`config.mk`:
```
export PLATFORM = ihp-sg13g2
export DESIGN_NAME = instruction_fetch
export DESIGN_NICKNAME = d
export VERILOG_FILES = /design/src/rtl/instruction_fetch_pkg.sv /design/src/rtl/instruction_fetch_if_id_reg.sv /design/src/rtl/instruction_fetch.sv
export SDC_FILE = /design/constraint.sdc
export NUM_CORES = 1
export LEC_CHECK = 0
export ABC_AREA = 1
export BUFFER_PORTS_ARGS = -buffer_cell sg13g2_buf_2
export CORE_ASPECT_RATIO = 0.9
export CORE_UTILIZATION = 54
export DETAILED_ROUTE_END_ITERATION = 8
export PLACE_DENSITY = 0.81
export SKIP_CTS_REPAIR_TIMING = 1
export SLEW_MARGIN = 20
export SYNTH_ARGS = -nofsm -noshare
export SYNTH_HDL_FRONTEND = slang
export SYNTH_SLANG_ARGS = --single-unit
```
`constraint.sdc`:
```
create_clock -name clk -period 2.8 [get_ports clk]
set_clock_uncertainty 0.15 [all_clocks]
set_input_delay 0.84 -clock clk [delete_from_list [all_inputs] [get_ports clk]]
set_output_delay 0.84 -clock clk [all_outputs]
set_load 0.01 [all_outputs]
```
`src/rtl/instruction_fetch_pkg.sv`:
```
// Shared fetch-interface definitions: fetch FSM encoding, NOP and default fetch parameters.
package instruction_fetch_pkg;

    localparam int unsigned IF_DATA_WIDTH = 32;
    localparam int unsigned IF_ADDR_WIDTH = 32;
    localparam int unsigned IF_INST_BYTES = 4;

    localparam logic [31:0] IF_RESET_PC = 32'h0000_0000;
    localparam logic [31:0] IF_NOP      = 32'h0000_0000;

    typedef enum logic [1:0] {
        S_IDLE = 2'd0,
        S_WAIT = 2'd1,
        S_HOLD = 2'd2
    } fetch_state_t;

endpackage

```
`src/rtl/instruction_fetch_if_id_reg.sv`:
```
// IF/ID pipeline register: hold beats bubble, bubble beats load.
module instruction_fetch_if_id_reg
    import instruction_fetch_pkg::*;
#(
    parameter int unsigned DATA_WIDTH = IF_DATA_WIDTH,
    parameter int unsigned ADDR_WIDTH = IF_ADDR_WIDTH
) (
    input  logic                  clk,
    input  logic                  rst_n,
    input  logic                  hold,
    input  logic                  flush,
    input  logic                  load,
    input  logic [DATA_WIDTH-1:0] inst,
    input  logic [ADDR_WIDTH-1:0] pc,
    input  logic [ADDR_WIDTH-1:0] pc_next,
    output logic                  id_valid,
    output logic [DATA_WIDTH-1:0] id_inst,
    output logic [ADDR_WIDTH-1:0] id_pc,
    output logic [ADDR_WIDTH-1:0] id_pc_next
);

    // Bubbles clear valid and force a NOP; the PC fields keep their last value.
    always_ff @(posedge clk or negedge rst_n) begin
        if (!rst_n) begin
            id_valid   <= 1'b0;
            id_inst    <= '0;
            id_pc      <= '0;
            id_pc_next <= '0;
        end else if (hold) begin
            id_valid   <= id_valid;
        end else if (flush || !load) begin
            id_valid   <= 1'b0;
            id_inst    <= DATA_WIDTH'(IF_NOP);
        end else begin
            id_valid   <= 1'b1;
            id_inst    <= inst;
            id_pc      <= pc;
            id_pc_next <= pc_next;
        end
    end

endmodule

```
`src/rtl/instruction_fetch.sv`:
```
// IF stage: PC, single-outstanding imem handshake, redirect/discard handling and IF/ID register.
module instruction_fetch
    import instruction_fetch_pkg::*;
#(
    parameter int unsigned           DATA_WIDTH = IF_DATA_WIDTH,
    parameter int unsigned           ADDR_WIDTH = IF_ADDR_WIDTH,
    parameter logic [ADDR_WIDTH-1:0] RESET_PC   = ADDR_WIDTH'(IF_RESET_PC),
    parameter int unsigned           INST_BYTES = IF_INST_BYTES
) (
    input  logic                  clk,
    input  logic                  rst_n,
    input  logic                  enable,
    input  logic                  fetch_stall,
    input  logic                  fetch_flush,
    input  logic                  decode_stall,
    input  logic                  fetch_branch,
    input  logic [ADDR_WIDTH-1:0] fetch_branch_target,
    output logic                  fetch_done,
    output logic                  imem_req,
    output logic [ADDR_WIDTH-1:0] imem_addr,
    input  logic                  imem_gnt,
    input  logic                  imem_rvalid,
    input  logic [DATA_WIDTH-1:0] imem_rdata,
    output logic                  id_valid,
    output logic [DATA_WIDTH-1:0] id_inst,
    output logic [ADDR_WIDTH-1:0] id_pc,
    output logic [ADDR_WIDTH-1:0] id_pc_next
);

    localparam logic [ADDR_WIDTH-1:0] PC_INC = ADDR_WIDTH'(INST_BYTES);

    fetch_state_t          state;
    logic [ADDR_WIDTH-1:0] pc;
    logic                  discard;
    logic [DATA_WIDTH-1:0] buf_inst;

    logic                  consume_c;
    logic [DATA_WIDTH-1:0] inst_c;
    logic [ADDR_WIDTH-1:0] pc_inc_c;

    // Handshake outputs and consume decode; rvalid bypasses straight to fetch_done.
    always_comb begin
        imem_req   = rst_n && enable && (state == S_IDLE);
        imem_addr  = (rst_n && fetch_branch) ? fetch_branch_target : pc;
        fetch_done = rst_n && enable &&
                     ((state == S_HOLD) ||
                      ((state == S_WAIT) && imem_rvalid && !discard));
        consume_c  = fetch_done && !fetch_stall && !fetch_flush && !fetch_branch;
        inst_c     = (state == S_HOLD) ? buf_inst : imem_rdata;
        pc_inc_c   = pc + PC_INC;
    end

    // Fetch FSM, PC and stale-response tracking; a redirect always wins over consume.
    always_ff @(posedge clk or negedge rst_n) begin
        if (!rst_n) begin
            state    <= S_IDLE;
            pc       <= RESET_PC;
            discard  <= 1'b0;
            buf_inst <= '0;
        end else begin
            unique case (state)
                S_IDLE: begin
                    if (imem_req && imem_gnt) begin
                        state <= S_WAIT;
                    end
                end
                S_WAIT: begin
                    if (imem_rvalid) begin
                        discard <= 1'b0;
                        if (discard || fetch_branch || consume_c) begin
                            state <= S_IDLE;
                        end else begin
                            buf_inst <= imem_rdata;
                            state    <= S_HOLD;
                        end
                    end else if (fetch_branch) begin
                        discard <= 1'b1;
                    end
                end
                S_HOLD: begin
                    if (fetch_branch || consume_c) begin
                        state <= S_IDLE;
                    end
                end
                default: begin
                    state <= S_IDLE;
                end
            endcase

            if (fetch_branch) begin
                pc <= fetch_branch_target;
            end else if (consume_c) begin
                pc <= pc_inc_c;
            end
        end
    end

    instruction_fetch_if_id_reg #(
        .DATA_WIDTH (DATA_WIDTH),
        .ADDR_WIDTH (ADDR_WIDTH)
    ) u_if_id_reg (
        .clk        (clk),
        .rst_n      (rst_n),
        .hold       (decode_stall),
        .flush      (fetch_flush),
        .load       (consume_c),
        .inst       (inst_c),
        .pc         (pc),
        .pc_next    (pc_inc_c),
        .id_valid   (id_valid),
        .id_inst    (id_inst),
        .id_pc      (id_pc),
        .id_pc_next (id_pc_next)
    );

endmodule

```
==> results of run 1 <==
[final cells by class]
class | instances | share of cell area
timing repair buffer | 318 | 0.158
clock buffer | 49 | 0.0870
inverter | 66 | 0.0208
multi-input combinational | 497 | 0.275
sequential | 162 | 0.459
clock inverter | 2 | 0.000629
[placed cells by master, fill, tap and decap left out, drive strengths merged]
cell | netlist | final
a21o | 2 | 2
mux2 | 44 | 44
nor2b | 2 | 2
buf | 57 | 367
nand2b | 6 | 6
dfrbpq | 162 | 162
xor2 | 1 | 1
a21oi | 57 | 57
and2 | 4 | 4
nand4 | 5 | 5
inv | 66 | 68
nand2 | 135 | 135
nor3 | 7 | 7
o21ai | 119 | 119
nand3 | 16 | 16
a22oi | 25 | 25
nor2 | 58 | 58
xnor2 | 16 | 16
[power breakdown]
part / switching (µW) / internal, µW
Sequential: 126 / 3570
Clock: 745 / 1690
Combinational: 308 / 247
Total: 1180 / 5510
[layer usage]
metal / vias up / part of all wire / wire length, µm
Metal3: 131 / 0.43 / 12700
Metal4: 3 / 0.030 / 874
Metal5: - / 0.00030 / 9
Metal2: 2958 / 0.54 / 16000
Metal1: 3356 / - / -
[logic make-up (layout without fill, tap and decap cells)]
group,Yosys count,in the layout,synth area share
buffers and inverters,123,435,0.0640
AO/OA/AOI/OAI,203,203,0.140
AND/OR/NAND/NOR,233,233,0.134
flip-flops,162,162,0.585
multiplexers,44,44,0.0591
XOR/XNOR,17,17,0.0182
[through the flow]
step / hold WS (ps) / cells / util
final: 135 / 1094 / 0.704
after global routing: 145 / 1094 / 0.704
after CTS: 138 / 1084 / 0.701
after detailed placement: 131 / 1033 / 0.639
after global placement: 127 / 1033 / 0.639
after floorplan: 119 / 782 / -
[worst max path at each step]
stage	end	slack, ps	cells past startpoint
after floorplan	pc[30]	270	14
after global placement	imem_addr[5]	140	6
after global routing	pc[28]	-70	17
after detailed placement	pc[31]	40	14
final	pc[31]	130	16
after CTS	u_if_id_reg.id_pc_next[30]	20	14
[state kept, by name (all words and copies together) (netlist names)]
name	flops
buf_inst	32
pc	32
u_if_id_reg.id_inst	32
u_if_id_reg.id_pc_next	32
u_if_id_reg.id_pc	30
state	2
discard	1
u_if_id_reg.id_valid	1
[cells in the mapped netlist]
| cell | instances |
|---|---|
| buf_1 | 44 |
| a21oi_1 | 57 |
| nand2_1 | 133 |
| nor2_1 | 58 |
| xnor2_1 | 16 |
| inv_1 | 66 |
| nand2_2 | 2 |
| nor3_1 | 2 |
| a21o_1 | 2 |
| o21ai_1 | 119 |
| nand3_1 | 16 |
| dfrbpq_1 | 162 |
| xor2_1 | 1 |
| mux2_1 | 42 |
| nand4_1 | 5 |
| nor3_2 | 5 |
| buf_4 | 13 |
| nand2b_1 | 6 |
| nor2b_1 | 2 |
| mux2_2 | 2 |
| and2_1 | 4 |
| a22oi_1 | 25 |
[worst min-delay path: cells and delay by family (launching register included)]
kind             cells  cell delay [ps]
AO/OA/AOI/OAI        1               40
flip-flops           1              170
AND/OR/NAND/NOR      1               40
==> flow_summary.toml, run 1 <==
[power_and_ir_drop]
finalPower_uw = 6690
vdd_drop_max_mv = 4.07
p_per_area_nw_per_um2 = 387
leakage_uw = 0.588

[floorplan]
taps = 0
io_pins = 204
die_w_um = 202
dieArea_um2 = 37400
start_util = 0.552
core_um2 = 24600
chipHeight_um = 185
rows = 39

[global_route]
grtUsagemetal4 = 0.00342
metal3_usage = 0.162
grt_pass1_vias = 6660
antenna_found_initial = 0
grt_max_degree = 17
grt_pass1_wl_mm = 45.4
track_usage = 0.105
busiest_layer = "Metal2"
grt_overflow = 0
use_metal2 = 0.267

[finish]
seqCellArea_um2 = 7940
fillers = 1099
drive_gt1_frac = 0.246
multi_input_area_um2 = 4760
diodes = 0
areaGrowthSynthToFinish_pct = 27.5
nNetsFinal = 1167
final_cell_area_um2 = 17300

[setup_path]
cp.required_ps = 2900
startpoint = "pc[3]"
start_kind = "register"
path_cells = "nand2_2 -> nor3_2 -> nand4_1 -> buf_4 -> nor3_2 -> nand4_1 -> nor3_2 -> nand4_1 -> nor3_2 -> nand4_1 -> buf_2 -> nor3_2 -> buf_1 -> nand4_1 -> nand3_1 -> nand2_1"
crit_arrival_ps = 2760
crit_family = "simple AND/OR/NAND/NOR gates"
cp_slowest_cell = "dfrbpq_1"
crit_buf_inv = 3
slowest_delay_ps = 240
crit_type = "register to register"
reg2reg_from = "pc[3]"
rr_endpoint = "pc[31]"
r2r_slack_ps = 130
critical_path.endpoint_type = "register"
r2r_cells = 16
critPathMaxFanout = 6

[timing]
finalMaxSlewViolations = 0
drv_fanout = 1
hold_viol_final = 0
timing.final.crit_share = 0.952
slew_headroom = 0.904
setup_tns_ps = 0
worst_slack_ps = 134
worstMarginPinSlew_ps = 240
fmax_ghz = 0.375
layout_min_cycle_time_ps = 2670
setup_viol = 0

[drt]
ant_nets = 0
avgViaCountPerCell = 5.89
finalWirelength_mm = 29.6
drtIter0Drc = 310
vias = 6448
firstDrtPassIters = 4
post_drt_wl_per_cell_um = 27.0
drc = 0

[placed_design]
place_area_um2 = 15700
gp_congestion = 0.538
place_worst_setup_slack_ps = 44.4
hpwl_mm = 23.2
portBuffers = 203

[synthesis]
yosysWarnings = 1
synth_cell_types = 22
syn_inst = 782
synth_top_cell_area_share = 0.585
yosys-top-cells-area = "dfrbpq_1 59%, o21ai_1 8.0%, nand2_1 7.1%, mux2_1 5.6%, a21oi_1 3.8%"
postSynthAreaPerCell_um2 = 17.3
ys_seq_area_frac = 0.585
synth_fp_nets = 855
synth_area_um2 = 13600
yosys.area.top_type = "dfrbpq_1"
synth-seq-cells = 162

[clock_network]
clock_sinks = 162
clock_latency_ps = 370
cts_tree = "built"
clkTransAtPathRegs_ps = 20
clockBufferDepth = 3
htree_levels = 5
cts_root_buf = "buf_8"
numCtsBuffers = 49

[min_path]
hold_end = "u_if_id_reg.id_inst[21]"
holdCritStartpoint = "u_if_id_reg.id_inst[21]"
hp-class = "register to register"
hold_depth = 2

[run]
drv_cap = 0

[run_status]
violations = "max-fanout violations"
outcome = "complete, but fails checks"
(Power assumes the default switching activity.)
==> run 2: changes to the inputs <==
--- a/config.mk
+++ b/config.mk
@@ -10,7 +10,7 @@
 export CORE_ASPECT_RATIO = 0.9
 export CORE_UTILIZATION = 54
 export DETAILED_ROUTE_END_ITERATION = 8
-export PLACE_DENSITY = 0.81
+export PLACE_DENSITY_LB_ADDON = 0.12
 export SKIP_CTS_REPAIR_TIMING = 1
 export SLEW_MARGIN = 20
 export SYNTH_ARGS = -nofsm -noshare
==> run 2 against run 1 <==
Against the previous run: the flow still finishes with violations (max-fanout violations); count of clock-buffer cells in the layout did not move; global-route usage up 0.084 points; via count barely moved; critical path type unchanged; sequential share of layout area is essentially flat; critical endpoint is now pc[27].
==> flow_summary.toml, run 2 (synthesis gave the netlist of run 1 again) <==
[timing]
hold_viol_final = 0
timing.hold.ws_ps = 139
setup_viol = 0
worstMarginPinSlew_ps = 332
slew_headroom = 0.868
drv_fanout = 1
timing.final.crit_share = 0.966
fmax_ghz = 0.370
layout_min_cycle_time_ps = 2700
finalMaxSlewViolations = 0
setup_tns_ps = 0

[global_route]
grt_max_degree = 17
track_usage = 0.106
grt_pass1_wl_mm = 46.0
grt_overflow = 0
antenna_found_initial = 0
grt_pass1_vias = 6775

[floorplan]
core_um2 = 24600
die_w_um = 202
io_pins = 204
start_util = 0.552
chipHeight_um = 185
rows = 39
dieArea_um2 = 37400
taps = 0

[min_path]
hp-class = "register to register"
hold_depth = 2
hold_end = "buf_inst[29]"
holdCritStartpoint = "buf_inst[29]"

[drt]
firstDrtPassIters = 4
post_drt_wl_per_cell_um = 27.4
drc = 0
finalWirelength_mm = 29.9
ant_nets = 0
drtIter0Drc = 367
vias = 6447
avgViaCountPerCell = 5.91

[power_and_ir_drop]
finalPower_uw = 6700
p_per_area_nw_per_um2 = 388
leakage_uw = 0.582
vdd_drop_max_mv = 11.1

[setup_path]
r2r_slack_ps = 100
crit_type = "register to register"
critical_path.endpoint_type = "register"
cp.required_ps = 2880
critPathMaxFanout = 6
r2r_cells = 16
rr_endpoint = "pc[27]"
reg2reg_from = "pc[3]"
start_kind = "register"
crit_arrival_ps = 2790

[clock_network]
clock_latency_ps = 370
clockBufferDepth = 3
numCtsBuffers = 49
cts_tree = "built"
clkTransAtPathRegs_ps = 30
htree_levels = 5
clock_sinks = 162
cts_root_buf = "buf_8"

[finish]
nNetsFinal = 1164
mostFrequentLayoutCell = "buf_2"
drive_gt1_frac = 0.254
diodes = 0
mostFrequentLayoutCells = "213 x buf_2, 160 x dfrbpq_1, 133 x nand2_1, 119 x o21ai_1, 99 x buf_1"
areaGrowthSynthToFinish_pct = 27.5

[placed_design]
hpwl_mm = 23.1
portBuffers = 203
gp_congestion = 0.552

[run_status]
violations = "max-fanout violations"
outcome = "complete, but fails checks"

[run]
drv_cap = 0
run 2: final cells by class:
type                       instances  area [µm²]
clock buffer                      49        1500
inverter                          66         361
fill                            1145        7270
sequential                       162        7940
clock inverter                     2        10.9
multi-input combinational        497        4760
timing repair buffer             315        2710
run 2: how the worst max path moves through the flow:
stage,slack (ps),from,cells after the start,end
2_1_floorplan,270,pc[3],14,pc[30]
3_3_place_gp,110,rst_n,6,imem_addr[3]
3_5_place_dp,20,pc[4],14,pc[30]
4_1_cts,10,pc[4],14,pc[30]
5_1_grt,-40,pc[3],16,u_if_id_reg.id_pc_next[27]
6_report,100,pc[3],16,pc[27]
run 2: power breakdown:
| part | total, µW | switching, µW | internal [µW] |
|---|---|---|---|
| logic | 553 | 306 | 247 |
| clock network | 2450 | 753 | 1690 |
| registers | 3700 | 132 | 3570 |
| total | 6700 | 1190 | 5510 |
run 2: layer usage:
metal / vias to the layer above / track usage / wire [µm]
Metal1: 3346 / - / -
Metal2: 3009 / 0.259 / 15800
Metal3: 92 / 0.173 / 13600
Metal5: - / 0 / 0
Metal4: 0 / 0.000977 / 454
run 2: metrics by stage:
step            util  cell area, µm²  setup slack, ps  instances
3_5_place_dp   0.639           15700             19.9       1031
5_1_grt        0.704           17300            -38.6       1091
6_report       0.704           17300             95.3       1091
2_1_floorplan      -           13600              265        782
3_3_place_gp   0.639           15700              113       1031
4_1_cts        0.701           17200             13.2       1082
run 2: critical path: stages, from the launching register on:
cell	delay, ps
dfrbpq_2	210
nand2_2	90
nor3_2	130
nand4_1	180
nor3_2	180
nand4_1	130
buf_2	120
nor3_2	170
nand4_1	140
buf_2	120
nor3_2	120
nand4_1	200
nor3_2	230
buf_1	130
buf_1	80
xnor2_1	90
o21ai_1	100
==> run 3: changes to the inputs <==
==> constraint.sdc (replaced) <==
create_clock -name clk -period 2.5 [get_ports clk]
set_clock_uncertainty 0.15 [all_clocks]
set_input_delay 0.75 -clock clk [delete_from_list [all_inputs] [get_ports clk]]
set_output_delay 0.75 -clock clk [all_outputs]
set_load 0.01 [all_outputs]
==> run 3 against run 2 <==
Against the previous run: the run ends with max-fanout violations, negative setup slack unresolved; total power up 12%; global-route usage grew 0.31 points; largest cell class unchanged; sequential cell count is the same; critical path depth is 2 lower; final area increased by 0.94%; critical endpoint unchanged; via count is 2.5% higher.
==> flow_summary.toml, run 3 (synthesis gave the netlist of run 1 again) <==
[global_route]
track_usage = 0.109
busiest_layer = "Metal2"
grt_overflow = 0
grt_pass1_vias = 6895
grtUsagemetal4 = 0.00147
use_metal2 = 0.271
metal3_usage = 0.175
grt_max_degree = 17
antenna_found_initial = 0
grt_pass1_wl_mm = 47.2

[placed_design]
hpwl_mm = 23.5
place_area_um2 = 15800
portBuffers = 203
gp_congestion = 0.559

[floorplan]
dieArea_um2 = 37400
rows = 39
chipHeight_um = 185
start_util = 0.552
die_w_um = 202
taps = 0
io_pins = 204
core_um2 = 24600

[finish]
final_cell_area_um2 = 17500
multi_input_area_um2 = 4780
mostFrequentLayoutCell = "buf_2"
mostFrequentLayoutCells = "211 x buf_2, 160 x dfrbpq_1, 130 x nand2_1, 119 x o21ai_1, 112 x buf_1"
nNetsFinal = 1177
seqCellArea_um2 = 7940
areaGrowthSynthToFinish_pct = 28.7
fillers = 1178
diodes = 0
drive_gt1_frac = 0.255

[timing]
setup_viol = 12
setup_tns_ps = -1570
timing.final.crit_share = 1.07
fmax_ghz = 0.375
rsz0062_at_grt = "yes"
worst_slack_ps = -167
worstMarginPinSlew_ps = 244
slew_headroom = 0.903
finalMaxSlewViolations = 0
layout_min_cycle_time_ps = 2670
drv_fanout = 1
hold_viol_final = 0

[power_and_ir_drop]
vdd_drop_max_mv = 6.10
leakage_uw = 0.569
p_per_area_nw_per_um2 = 431

[clock_network]
clock_latency_ps = 370
clockBufferDepth = 3
cts_root_buf = "buf_8"
numCtsBuffers = 49
clkTransAtPathRegs_ps = 30
htree_levels = 5
cts_tree = "built"
clock_sinks = 162

[min_path]
hp-class = "register to register"

[drt]
post_drt_wl_per_cell_um = 27.5
avgViaCountPerCell = 5.98
vias = 6608
drtIter0Drc = 309
finalWirelength_mm = 30.4
firstDrtPassIters = 4
ant_nets = 0
drc = 0

[setup_path]
slowest_delay_ps = 230
path_cells = "nand2_2 -> nor3_2 -> nand4_1 -> nor3_2 -> nand4_1 -> nor3_2 -> nand4_1 -> nor3_2 -> nand4_1 -> nor3_2 -> buf_1 -> buf_1 -> xnor2_1 -> o21ai_1"
cp_slowest_cell = "nor3_2"
crit_family = "simple AND/OR/NAND/NOR gates"
critical_path.endpoint_type = "register"
crit_type = "register to register"
cp.required_ps = 2580
cp_common_cell = "nor3_2"
crit_buf_inv = 2
start_kind = "register"
critPathMaxFanout = 6
crit_arrival_ps = 2750

[run_status]
violations = "max-fanout violations, negative setup slack"
outcome = "complete, but fails checks"

[run]
drv_cap = 0
==> run 3: cell count changes in the layout (fill, tap and decap cells not counted), sizes merged <==
cell	change
buf	+14
==> run 3: worst min-delay path: stages, from the launching register on <==
cell,delay [ps]
dfrbpq_1,180
nand2_1,40
o21ai_1,40
==> run 3: metal layers <==
metal   part of all wire  vias to the layer above  wire length (µm)
Metal1                 -                     3372                 -
Metal5                 0                        -                 0
Metal2              0.53                     3148             16200
Metal4             0.015                        0               462
Metal3              0.45                       88             13800
==> run 3: final cells by class <==
class                           count  share of cell area
Clock buffer                       50              0.0866
Clock inverter                      2            0.000624
Inverter                           66              0.0207
Multi-Input combinational cell    497               0.274
Sequential cell                   162               0.455
Timing Repair Buffer              328               0.163
==> run 3: metrics by stage <==
| stage | hold slack, ps | utilization | setup slack (ps) | power (µW) | instances |
|---|---|---|---|---|---|
| final | 138 | 0.711 | -167 | 7520 | 1105 |
| after global routing | 154 | 0.711 | -368 | 7780 | 1105 |
| after CTS | 140 | 0.705 | -128 | 7540 | 1087 |
| after detailed placement | 132 | 0.643 | -98.9 | 4790 | 1035 |
| after global placement | 128 | 0.643 | 54.6 | 4750 | 1035 |
| after floorplan | 119 | - | -5.98 | 4470 | 782 |
==> run 3: power by group <==
| part | switching (µW) | internal (µW) |
|---|---|---|
| Combinational | 349 | 281 |
| Sequential | 144 | 3990 |
| Clock | 849 | 1900 |
==> run 3: path summary, 6_finish.rpt <==
check / from / end / slack, ps / cells after the start
worst min-delay path: buf_inst[13] / buf_inst[13] / 140 / 2
min in group asynchronous: rst_n / u_if_id_reg.id_inst[24] / 660 / 2
worst max register to register: pc[2] / pc[27] / -170 / 14
worst min register to register: buf_inst[13] / buf_inst[13] / 140 / 2
max in group asynchronous: rst_n / buf_inst[12] / 560 / 6
worst max-delay path: pc[2] / pc[27] / -170 / 14
